$ cat src/rtl/rocketcpu_adsr_envelope.sv
// ADSR envelope generator, stepped once per audio sample strobe.
// Ports: i_clk, i_rst_n (async low), i_sample_stb, i_gate, rates and
// sustain level in; o_env level, o_env_valid, o_state, o_active out.
module rocketcpu_adsr_envelope #(
  parameter int WIDTH = 16,
  parameter int ACC_W = 32
) (
  input  logic             i_clk,
  input  logic             i_rst_n,
  input  logic             i_sample_stb,
  input  logic             i_gate,
  input  logic [ACC_W-1:0] i_attack_inc,
  input  logic [ACC_W-1:0] i_decay_dec,
  input  logic [WIDTH-1:0] i_sustain_lvl,
  input  logic [ACC_W-1:0] i_release_dec,
  output logic [WIDTH-1:0] o_env,
  output logic             o_env_valid,
  output logic [2:0]       o_state,
  output logic             o_active
);

  typedef enum logic [2:0] {
    IDLE    = 3'd0,
    ATTACK  = 3'd1,
    DECAY   = 3'd2,
    SUSTAIN = 3'd3,
    RELEASE = 3'd4
  } state_t;

  localparam logic [ACC_W-1:0] MAX = '1;

  state_t           state;
  state_t           state_n;
  logic [ACC_W-1:0] acc;
  logic [ACC_W-1:0] acc_n;
  logic             gate_q;
  logic             valid_q;

  logic [ACC_W-1:0] sus;
  logic [ACC_W:0]   att_sum;
  logic [ACC_W:0]   dec_dif;
  logic [ACC_W:0]   rel_dif;
  logic             rise;
  logic             fall;
  logic             held;

  // sustain level occupies the top WIDTH bits of the accumulator
  assign sus = ACC_W'(i_sustain_lvl) << (ACC_W - WIDTH);

  // one extra bit so overflow/borrow is visible instead of wrapping
  assign att_sum = {1'b0, acc} + {1'b0, i_attack_inc};
  assign dec_dif = {1'b0, acc} - {1'b0, i_decay_dec};
  assign rel_dif = {1'b0, acc} - {1'b0, i_release_dec};

  assign rise = i_gate & ~gate_q;
  assign fall = ~i_gate & gate_q;
  assign held = (state == ATTACK) | (state == DECAY)
              | (state == SUSTAIN);

  always_comb begin
    state_n = state;
    acc_n   = acc;
    if (rise) begin
      state_n = ATTACK;
    end else if (fall && held) begin
      state_n = RELEASE;
    end else begin
      case (state)
        IDLE: begin
          acc_n = '0;
        end
        ATTACK: begin
          if (i_attack_inc == '0 ||
              att_sum >= {1'b0, MAX}) begin
            acc_n   = MAX;
            state_n = DECAY;
          end else begin
            acc_n = att_sum[ACC_W-1:0];
          end
        end
        DECAY: begin
          // a borrow means acc - dec went below zero, hence below SUS
          if (i_decay_dec == '0 || dec_dif[ACC_W] ||
              dec_dif[ACC_W-1:0] <= sus) begin
            acc_n   = sus;
            state_n = SUSTAIN;
          end else begin
            acc_n = dec_dif[ACC_W-1:0];
          end
        end
        SUSTAIN: begin
          acc_n = sus;
        end
        RELEASE: begin
          if (i_release_dec == '0 || rel_dif[ACC_W] ||
              rel_dif[ACC_W-1:0] == '0) begin
            acc_n   = '0;
            state_n = IDLE;
          end else begin
            acc_n = rel_dif[ACC_W-1:0];
          end
        end
        default: begin
          acc_n   = '0;
          state_n = IDLE;
        end
      endcase
    end
  end

  always_ff @(posedge i_clk or negedge i_rst_n) begin
    if (!i_rst_n) begin
      state   <= IDLE;
      acc     <= '0;
      gate_q  <= 1'b0;
      valid_q <= 1'b0;
    end else begin
      valid_q <= i_sample_stb;
      if (i_sample_stb) begin
        state  <= state_n;
        acc    <= acc_n;
        gate_q <= i_gate;
      end
    end
  end

  assign o_env       = acc[ACC_W-1 -: WIDTH];
  assign o_env_valid = valid_q;
  assign o_state     = state;
  assign o_active    = (state != IDLE);

endmodule

$ cat config.mk
export PLATFORM = ihp-sg13g2
export DESIGN_NAME = rocketcpu_adsr_envelope
export DESIGN_NICKNAME = d
export VERILOG_FILES = /design/src/rtl/rocketcpu_adsr_envelope.sv
export SDC_FILE = /design/constraint.sdc
export NUM_CORES = 1
export LEC_CHECK = 0
export ABC_AREA = 1
export BUFFER_PORTS_ARGS = -buffer_cell sg13g2_buf_2
export CAP_MARGIN = 20
export CORE_MARGIN = 20
export CORE_UTILIZATION = 25
export DETAILED_ROUTE_END_ITERATION = 16
export PLACE_DENSITY_LB_ADDON = 0.08
export SETUP_SLACK_MARGIN = 0.2
export SLEW_MARGIN = 25
export SYNTH_ARGS = -nofsm -noshare
export SYNTH_HDL_FRONTEND = slang
export SYNTH_SLANG_ARGS = --single-unit
$ cat constraint.sdc
create_clock -name i_clk -period 8.7 [get_ports i_clk]
set_clock_uncertainty 0.05 [all_clocks]
set_input_delay 1.305 -clock i_clk [delete_from_list [all_inputs] [get_ports i_clk]]
set_output_delay 1.305 -clock i_clk [all_outputs]
set_load 0.1 [all_outputs]
# Word level (Yosys, flattened, before mapping)
# Index checks and enable logic that the tools add are counted.
# word_totals
ff_bits,37
latch_bits,0
mem_bits_rw,0
rom_bits,0
inputBits,116
elab_cells,50
n_memories,0
# op_classes
addsub,3
multipliers,0
div_mod_pow,0
n_lt_le_gt_ge,2
n_eq_ne,8
n_shift,0
mux,10
bitwise_logic,8
reduce_logical,15
# ops
operator,count
$logic_not 32->1,4
$pmux 32 s4,1
$mux 32,3
$sub 32x32->33,2
$add 32x32->33,1
$ge 33x32->1 const B,1
$le 32x32->1,1
$mux 3,5
$pmux 3 s4,1
$ne 4x2->1 const B,2
$eq 3x2->1 const B,2
$logic_or 1x1->1,5
$reduce_and 5->1,1
$ne 4x4->1 const B,1
$not 1->1,4
$eq 3x1->1 const B,1
$eq 3x3->1 const B,1
$logic_not 3->1,1
$ne 3x1->1 const B,1
$reduce_and 3->1,1
$reduce_bool 3->1,1
$and 1x1->1,2
$or 1x1->1,2
$reduce_or 2->1,1
$logic_and 1x1->1,1

# Longest topological paths before layout
# Gate-level depths: netlist (run 1).
# depth
word_depth,7
ltp_mapped,46

# Worst setup path before layout (run 1)
# OpenSTA, ideal clock, no wires.
# synth_path
path_kind,input to register
from,input port i_decay_dec[1]
to,register acc[1]
t_arrival_ps,3910
slack_ps,4613
cell_stages,41
n_path_buf,1
path_cell_list,nor2_1 a21oi_2 nand2_2 nand3_1 nand3_1 nand2_2 nand2_2 nand3_1 nand2_1 nand3_1 nand2_2 nand3_1 nand2_2 nand3_1 nand2_2 nand3_1 nand2_2 nand3_1 [... 5 more ...] nand2b_2 nand2_2 nand2_2 nand2_1 xor2_1 nor2_1 nor2_2 nand2_1 nor2_2 nand2_2 nor2_2 nor2_1 nand2_2 nand3_1 inv_4 buf_16 o21ai_1 a22oi_1
# synth_between
elab_chain_len,5
# synth_rtl
element,line_no,source
"start, declared",13,"input logic [ACC_W-1:0] i_decay_dec,"
$sub 32x32->33 / $logic_not 32->1 (equally long branches),"52, 83",
$le 32x32->1 / $logic_or 1x1->1 (equally long branches),"84, 83",
$logic_or 1x1->1,83,if (i_decay_dec == '0 || dec_dif[ACC_W] ||
$mux 32 *,83,
$pmux 32 s4 *,68,case (state)
"end signal, assigned",121,acc <= acc_n;
"end, declared",34,logic [ACC_W-1:0] acc;
# Mark *: on every way between the ends. The rest lies on a longest branch, timed or not.
# A chain may end at the register's enable or synchronous reset.

# Final worst setup path (run 1)
# layout_path
from,input port i_decay_dec[1]
to,register acc[8]
# The elaborated chain is that of the path after synthesis.

==> run metrics, run 1 <==
CP endpoint kind register; status completed; core area 54,600 sq um; Hold Fails Final Rpt 0; share of cells above drive strength 1 0.165; Syn Area/Cell 9.84 sq um; RSZ-0062 raised after global routing false; IO Pins 137; Commonest cells post-synth 293 x nand2_1, 186 x inv_1, 166 x nor2_1; setup_tns 0 ns; grt ovf 0; top achievable clock speed 196 MHz; htree depth 3; largest cells by area after synthesis nand2_1 15%, dfrbpq_1 13%, a21oi_1 9.1%; data arrival time of the critical path 5.12 ns; cts hold-fix bufs 0; ys flop type dfrbpq_1; Slew Limit Fails 0; fillers 4,109; CTS tree done; largest family of logic cells by synthesized area simple AND/OR/NAND/NOR gates; latest clock arrival within the worst-skew pair 0.19 ns; mapped cell area 14,000 sq um; Tot GR Track Use 0.0744; Post-CTS Setup Inserts 0; DRC Markers 0; WL/cell 27.9 um; Initial Util 0.257; clock transition at the registers of the reported paths 0.03 ns; Final Critical Period 5.11 ns; placed cell area 14,800 sq um; dpl hpwl 39,000 um; Die Y 277 um; count leader, synth nand2_1; DIE AREA 76,700 sq um; Synth Warn # 1; worst hold path type register to register; Setup crit start i_decay_dec[1]; root buf cell buf_8; Sink Count 37; vias in the first global route 9,264; Max Cap Viol 0; total iterations of the first detailed-routing run 5; post-detailed-route via-to-cell ratio 5.69; XOR/XNOR share of the synthesized area 0.0827; WHS Path Cells 2; Reg-to-Reg Start acc[0]$_DFFE_PN0P_; Simple-Gate Fraction of Synth Area 0.493; initial antenna violation count 0; crit-path max cell delay 0.27 ns; max-fanout violation count 0; final worst path period share 0.588; Die W 277 um; FF-to-FF path depth 40; P_leak 2.47 uW; post-synthesis register bit count 37; PortBufs 136; largest net degree at the start of global routing 9; Setup CP Type input port to register; area leader, netlist nand2_1; count of final setup violators 0; Seq/Total Area, Yosys 0.129; Rel. slew slack 0.815; CP startpoint kind input port; Nets 1,670; cts bufs inserted 9; Final GP Congestion 0.519; Slew @ Worst Pin 0.465 ns; # Taps 0; ant diodes 0; DR vias 8,843; post-synthesis compound-gate area fraction 0.162; post_cts resized 0; hold wc startpoint gate_q$_DFFE_PN0P_; Synth Instances 1,427; DR iter-0 viols 374; Post-Syn Nets 1,543; final WL 43,400 um; critical path data required time 8.70 ns; Yosys cell types 35; first-pass GRT wire length 64,700 um; Clock Tree Buf Depth 2; Synth-to-Final Area Change 6.90%; Site Rows 61; Crit Path Max Fanout 8; Slowest cell on crit path buf_1; DRT antenna net count 0; post-synthesis mux area share 0; power density over cell area 145 nW/um^2; fin area 15,000 sq um; Synth top area share 0.151; VDD IR max 6.00 mV; most frequent CP cell nand2_2
==> cells by family after synthesis <==
kind of cell / after synthesis
AND/OR/NAND/NOR: 820
XOR/XNOR: 80
flip-flops: 37
buffers and inverters: 250
AO/OA/AOI/OAI: 240
==> metal layers <==
layer | vias up | wire (um) | GRT usage
Metal1 | 4839 | - | -
Metal2 | 3936 | 22400 | 0.174
Metal4 | 0 | 449 | 0
Metal5 | - | 0 | 0
Metal3 | 68 | 20500 | 0.128
==> cell type report <==
type	instances	area, sq um	share of cell area
clock buffers	9	212	0.0141
inverters	195	1110	0.0742
clock inverters	3	16.3	0.00109
flip-flops and latches	37	1810	0.121
repair buffers	171	1490	0.0991
multi-input cells	1140	10400	0.691
==> power breakdown <==
part | switching [uW] | internal (uW)
clock network | 56.1 | 77.0
registers | 92.1 | 338
logic | 1070 | 537
total | 1220 | 952
==> layout by cell type (no fill, tap or decap), types with 32 or more instances in the layout <==
cell | netlist | routed
o21ai_1 | 58 | 58
dfrbpq_1 | 37 | 37
a21oi_1 | 141 | 141
buf_1 | 31 | 35
nor2_1 | 166 | 166
nor4_1 | 34 | 34
a22oi_1 | 32 | 32
nor2b_1 | 43 | 43
nand2_1 | 293 | 293
nand2_2 | 86 | 86
nand3_1 | 95 | 95
inv_1 | 186 | 189
nand2b_1 | 54 | 54
xnor2_1 | 56 | 56
buf_2 | 1 | 136
==> critical path: cells and delay by family <==
family	cells	cell delay [ns]
buf+inv	4	0.60
compound gates	3	0.26
xor+xnor	1	0.14
simple gates	32	2.77
==> registers in the layout, indices dropped and copies added (netlist names) <==
name	flops
acc	32
o_state	3
gate_q	1
o_env_valid	1
==> worst paths after layout <==
check | endpoint | slack [ns]
min in group asynchronous | acc[31]$_DFFE_PN0P_ | 1.26
hold reg to reg | gate_q$_DFFE_PN0P_ | 0.29
setup reg to reg | acc[8]$_DFFE_PN0P_ | 4.45
max in group asynchronous | acc[8]$_DFFE_PN0P_ | 6.40
setup / recovery | acc[8]$_DFFE_PN0P_ | 3.59
hold / removal | gate_q$_DFFE_PN0P_ | 0.29
==> per-stage QoR <==
stage | instances | hold slack (ns) | power, uW | utilization | setup slack [ns]
final | 1555 | 0.288 | 2180 | 0.275 | 3.59
after global routing | 1555 | 0.294 | 2400 | 0.275 | 3.03
after CTS | 1555 | 0.279 | 2200 | 0.275 | 3.51
after detailed placement | 1543 | 0.275 | 2060 | 0.271 | 3.31
after global placement | 1543 | 0.268 | 2070 | 0.271 | 3.31
after floorplan | 1427 | 0.243 | 1750 | - | 4.61
(Power assumes the default switching activity.)
==> run 2: changes to the inputs <==
ABC_AREA = 0   (was 1)
clock period = 4.73 ns   (was 8.7 ns; I/O delays follow)
==> run metrics, run 2 <==
latest clock arrival within the worst-skew pair 0.19 ns; Hold Fails Final Rpt 0; P_leak 3.32 uW; Setup crit start i_decay_dec[0]; dpl hpwl 59,100 um; Max Cap Viol 0; Post-Syn Nets 1,845; Reg-to-Reg Start acc[0]$_DFFE_PN0P_; CP top delay family compound AO/OA/AOI/OAI gates; largest cells by area after synthesis dfrbpq_1 9.9%, xnor2_1 8.2%, o21ai_1 7.6%; clock transition at the registers of the reported paths 0.03 ns; share of cells above drive strength 1 0.0986; Rel. slew slack 0.665; crit-path max cell delay 0.34 ns; Metal3 routed WL 30,900 um; status completed; IO Pins 137; largest net degree at the start of global routing 9; worst reg2reg setup slack 0.77 ns; Slew Limit Fails 0; data arrival time of the critical path 4.19 ns; Metal2 wire length 34,500 um; top achievable clock speed 239 MHz; core area 71,500 sq um; count leader, synth o21ai_1; most common cell after layout, fill and taps aside o21ai_1; final worst path period share 0.886; critical path data required time 4.73 ns; fillers 5,253; first-pass GRT wire length 95,700 um; DRT antenna net count 0; fin area 18,600 sq um; DR vias 12,000; setup_tns 0 ns; cts hold-fix bufs 0; ys flop type dfrbpq_1; post_cts resized 0; WL/cell 38.6 um; # Taps 0; Tot GR Track Use 0.0891; post-detailed-route via-to-cell ratio 6.84; Yosys cell types 38; Synth top area share 0.0989; FF-to-FF path depth 21; final WL 67,800 um; Synth-to-Final Area Change 1.30%; Syn Area/Cell 10.6 sq um; vias in the first global route 12,000; placed cell area 18,300 sq um; CTS tree done; CP endpoint kind register; Slowest cell on crit path a221oi_1; Final Critical Period 4.19 ns; Synth Instances 1,729; VDD IR max 4.65 mV; CP cell instances buf_2, nor2b_1, a221oi_1, a221oi_1, nor4_2, a221oi_1, a221oi_1, buf_1, mux2_1, xnor2_1, a22oi_1, nand4_1, a21oi_2, nand4_1, a221oi_1, a21o_2, a21oi_2, nor3_2, buf_1, nand2_1, o21ai_1; ant diodes 0; Slew @ Worst Pin 0.839 ns; register name with the most flops acc; Seq/Total Area, Yosys 0.0989; Crit Path Max Fanout 7; DIE AREA 96,600 sq um; max-fanout violation count 0; htree depth 3; Sink Count 37; Reg2Reg Capture Point acc[8]$_DFFE_PN0P_; Worst Setup EP acc[8]$_DFFE_PN0P_; grt ovf 0; Metal4 WL post-DR 2240 um; worst hold path type register to register; most frequent cells in the layout 153 x o21ai_1, 144 x nor2_1, 144 x nand2_1, 140 x buf_2, 128 x a21oi_1; CP startpoint kind input port; Clock Tree Buf Depth 2; DR iter-0 viols 753; cts bufs inserted 9; power density over cell area 261 nW/um^2; Post-CTS Setup Inserts 0; count of final setup violators 0; root buf cell buf_8; initial antenna violation count 0; area leader, netlist dfrbpq_1; Buf/Inv on CP 3; Synth Warn # 1; Die Y 311 um; Final GP Congestion 0.543; PortBufs 136; Site Rows 70; DRC Markers 0; Setup CP Type input port to register; Commonest cells post-synth 153 x o21ai_1, 151 x buf_1, 144 x nand2_1, 144 x nor2_1, 128 x a21oi_1; max reg flops 32; logic depth of the worst path, buffers included 21; Nets 1,870; RSZ-0062 raised after global routing false; total iterations of the first detailed-routing run 5; mapped cell area 18,300 sq um; post-synthesis register bit count 37; most frequent CP cell a221oi_1; Initial Util 0.256; Die W 311 um
-- run 2: cell type report --
| class | instances | area (sq um) | area share |
|---|---|---|---|
| clock buffers | 9 | 212 | 0.0114 |
| flip-flops and latches | 37 | 1810 | 0.0976 |
| clock inverters | 3 | 16.3 | 0.000879 |
| inverters | 90 | 494 | 0.0266 |
| repair buffers | 246 | 2100 | 0.113 |
| multi-input cells | 1370 | 13900 | 0.750 |
-- run 2: per-layer routing --
layer,part of all wire,up-vias,track usage
Metal1,-,5963,-
Metal2,0.51,5720,0.214
Metal3,0.46,314,0.148
Metal4,0.033,9,0.00132
Metal5,0.00056,-,0
-- run 2: logic make-up (layout without fill, tap and decap cells) --
| logic type | count (synthesis) | after routing | synth area share |
|---|---|---|---|
| mux | 12 | 12 | 0.0119 |
| compound gates | 430 | 430 | 0.245 |
| buf+inv | 322 | 348 | 0.141 |
| simple gates | 761 | 761 | 0.371 |
| flops | 37 | 37 | 0.0989 |
| xor+xnor | 167 | 167 | 0.132 |
-- run 2: worst register-to-register path: stages (launching register included) --
cell      delay, ns
dfrbpq_1       0.23
buf_1          0.16
nor2b_1        0.23
a221oi_1       0.13
a221oi_1       0.27
nor4_2         0.13
a221oi_1       0.34
a221oi_1       0.15
buf_1          0.15
mux2_1         0.16
xnor2_1        0.16
a22oi_1        0.15
nand4_1        0.14
a21oi_2        0.10
nand4_1        0.12
a221oi_1       0.16
a21o_2         0.18
a21oi_2        0.11
nor3_2         0.20
buf_1          0.22
nand2_1        0.17
o21ai_1        0.12
-- run 2: power by group --
group / internal, uW / switching [uW]
clock network: 142 / 118
logic: 1280 / 2560
registers: 603 / 154
total: 2020 / 2830
-- run 2: worst min path at each step --
stage | startpoint | endpoint | slack, ns | cells after the start
after global routing | gate_q$_DFFE_PN0P_ | gate_q$_DFFE_PN0P_ | 0.34 | 2
after global placement | gate_q$_DFFE_PN0P_ | gate_q$_DFFE_PN0P_ | 0.30 | 2
after floorplan | gate_q$_DFFE_PN0P_ | o_state[2]$_DFFE_PN0P_ | 0.27 | 2
after detailed placement | o_state[1]$_DFFE_PN0P_ | o_state[1]$_DFFE_PN0P_ | 0.30 | 2
final | o_state[1]$_DFFE_PN0P_ | o_state[1]$_DFFE_PN0P_ | 0.30 | 2
after CTS | o_state[1]$_DFFE_PN0P_ | o_state[1]$_DFFE_PN0P_ | 0.31 | 2
-- run 2: stage by stage --
stage | setup slack (ns) | power (uW) | cells | util | hold slack [ns]
6_report | 0.540 | 4850 | 1755 | 0.260 | 0.302
2_1_floorplan | 1.11 | 3610 | 1729 | - | 0.268
4_1_cts | 0.390 | 4860 | 1748 | 0.259 | 0.305
3_5_place_dp | 0.189 | 4580 | 1736 | 0.256 | 0.296
5_1_grt | 0.257 | 5290 | 1755 | 0.260 | 0.339
3_3_place_gp | 0.211 | 4610 | 1736 | 0.256 | 0.299
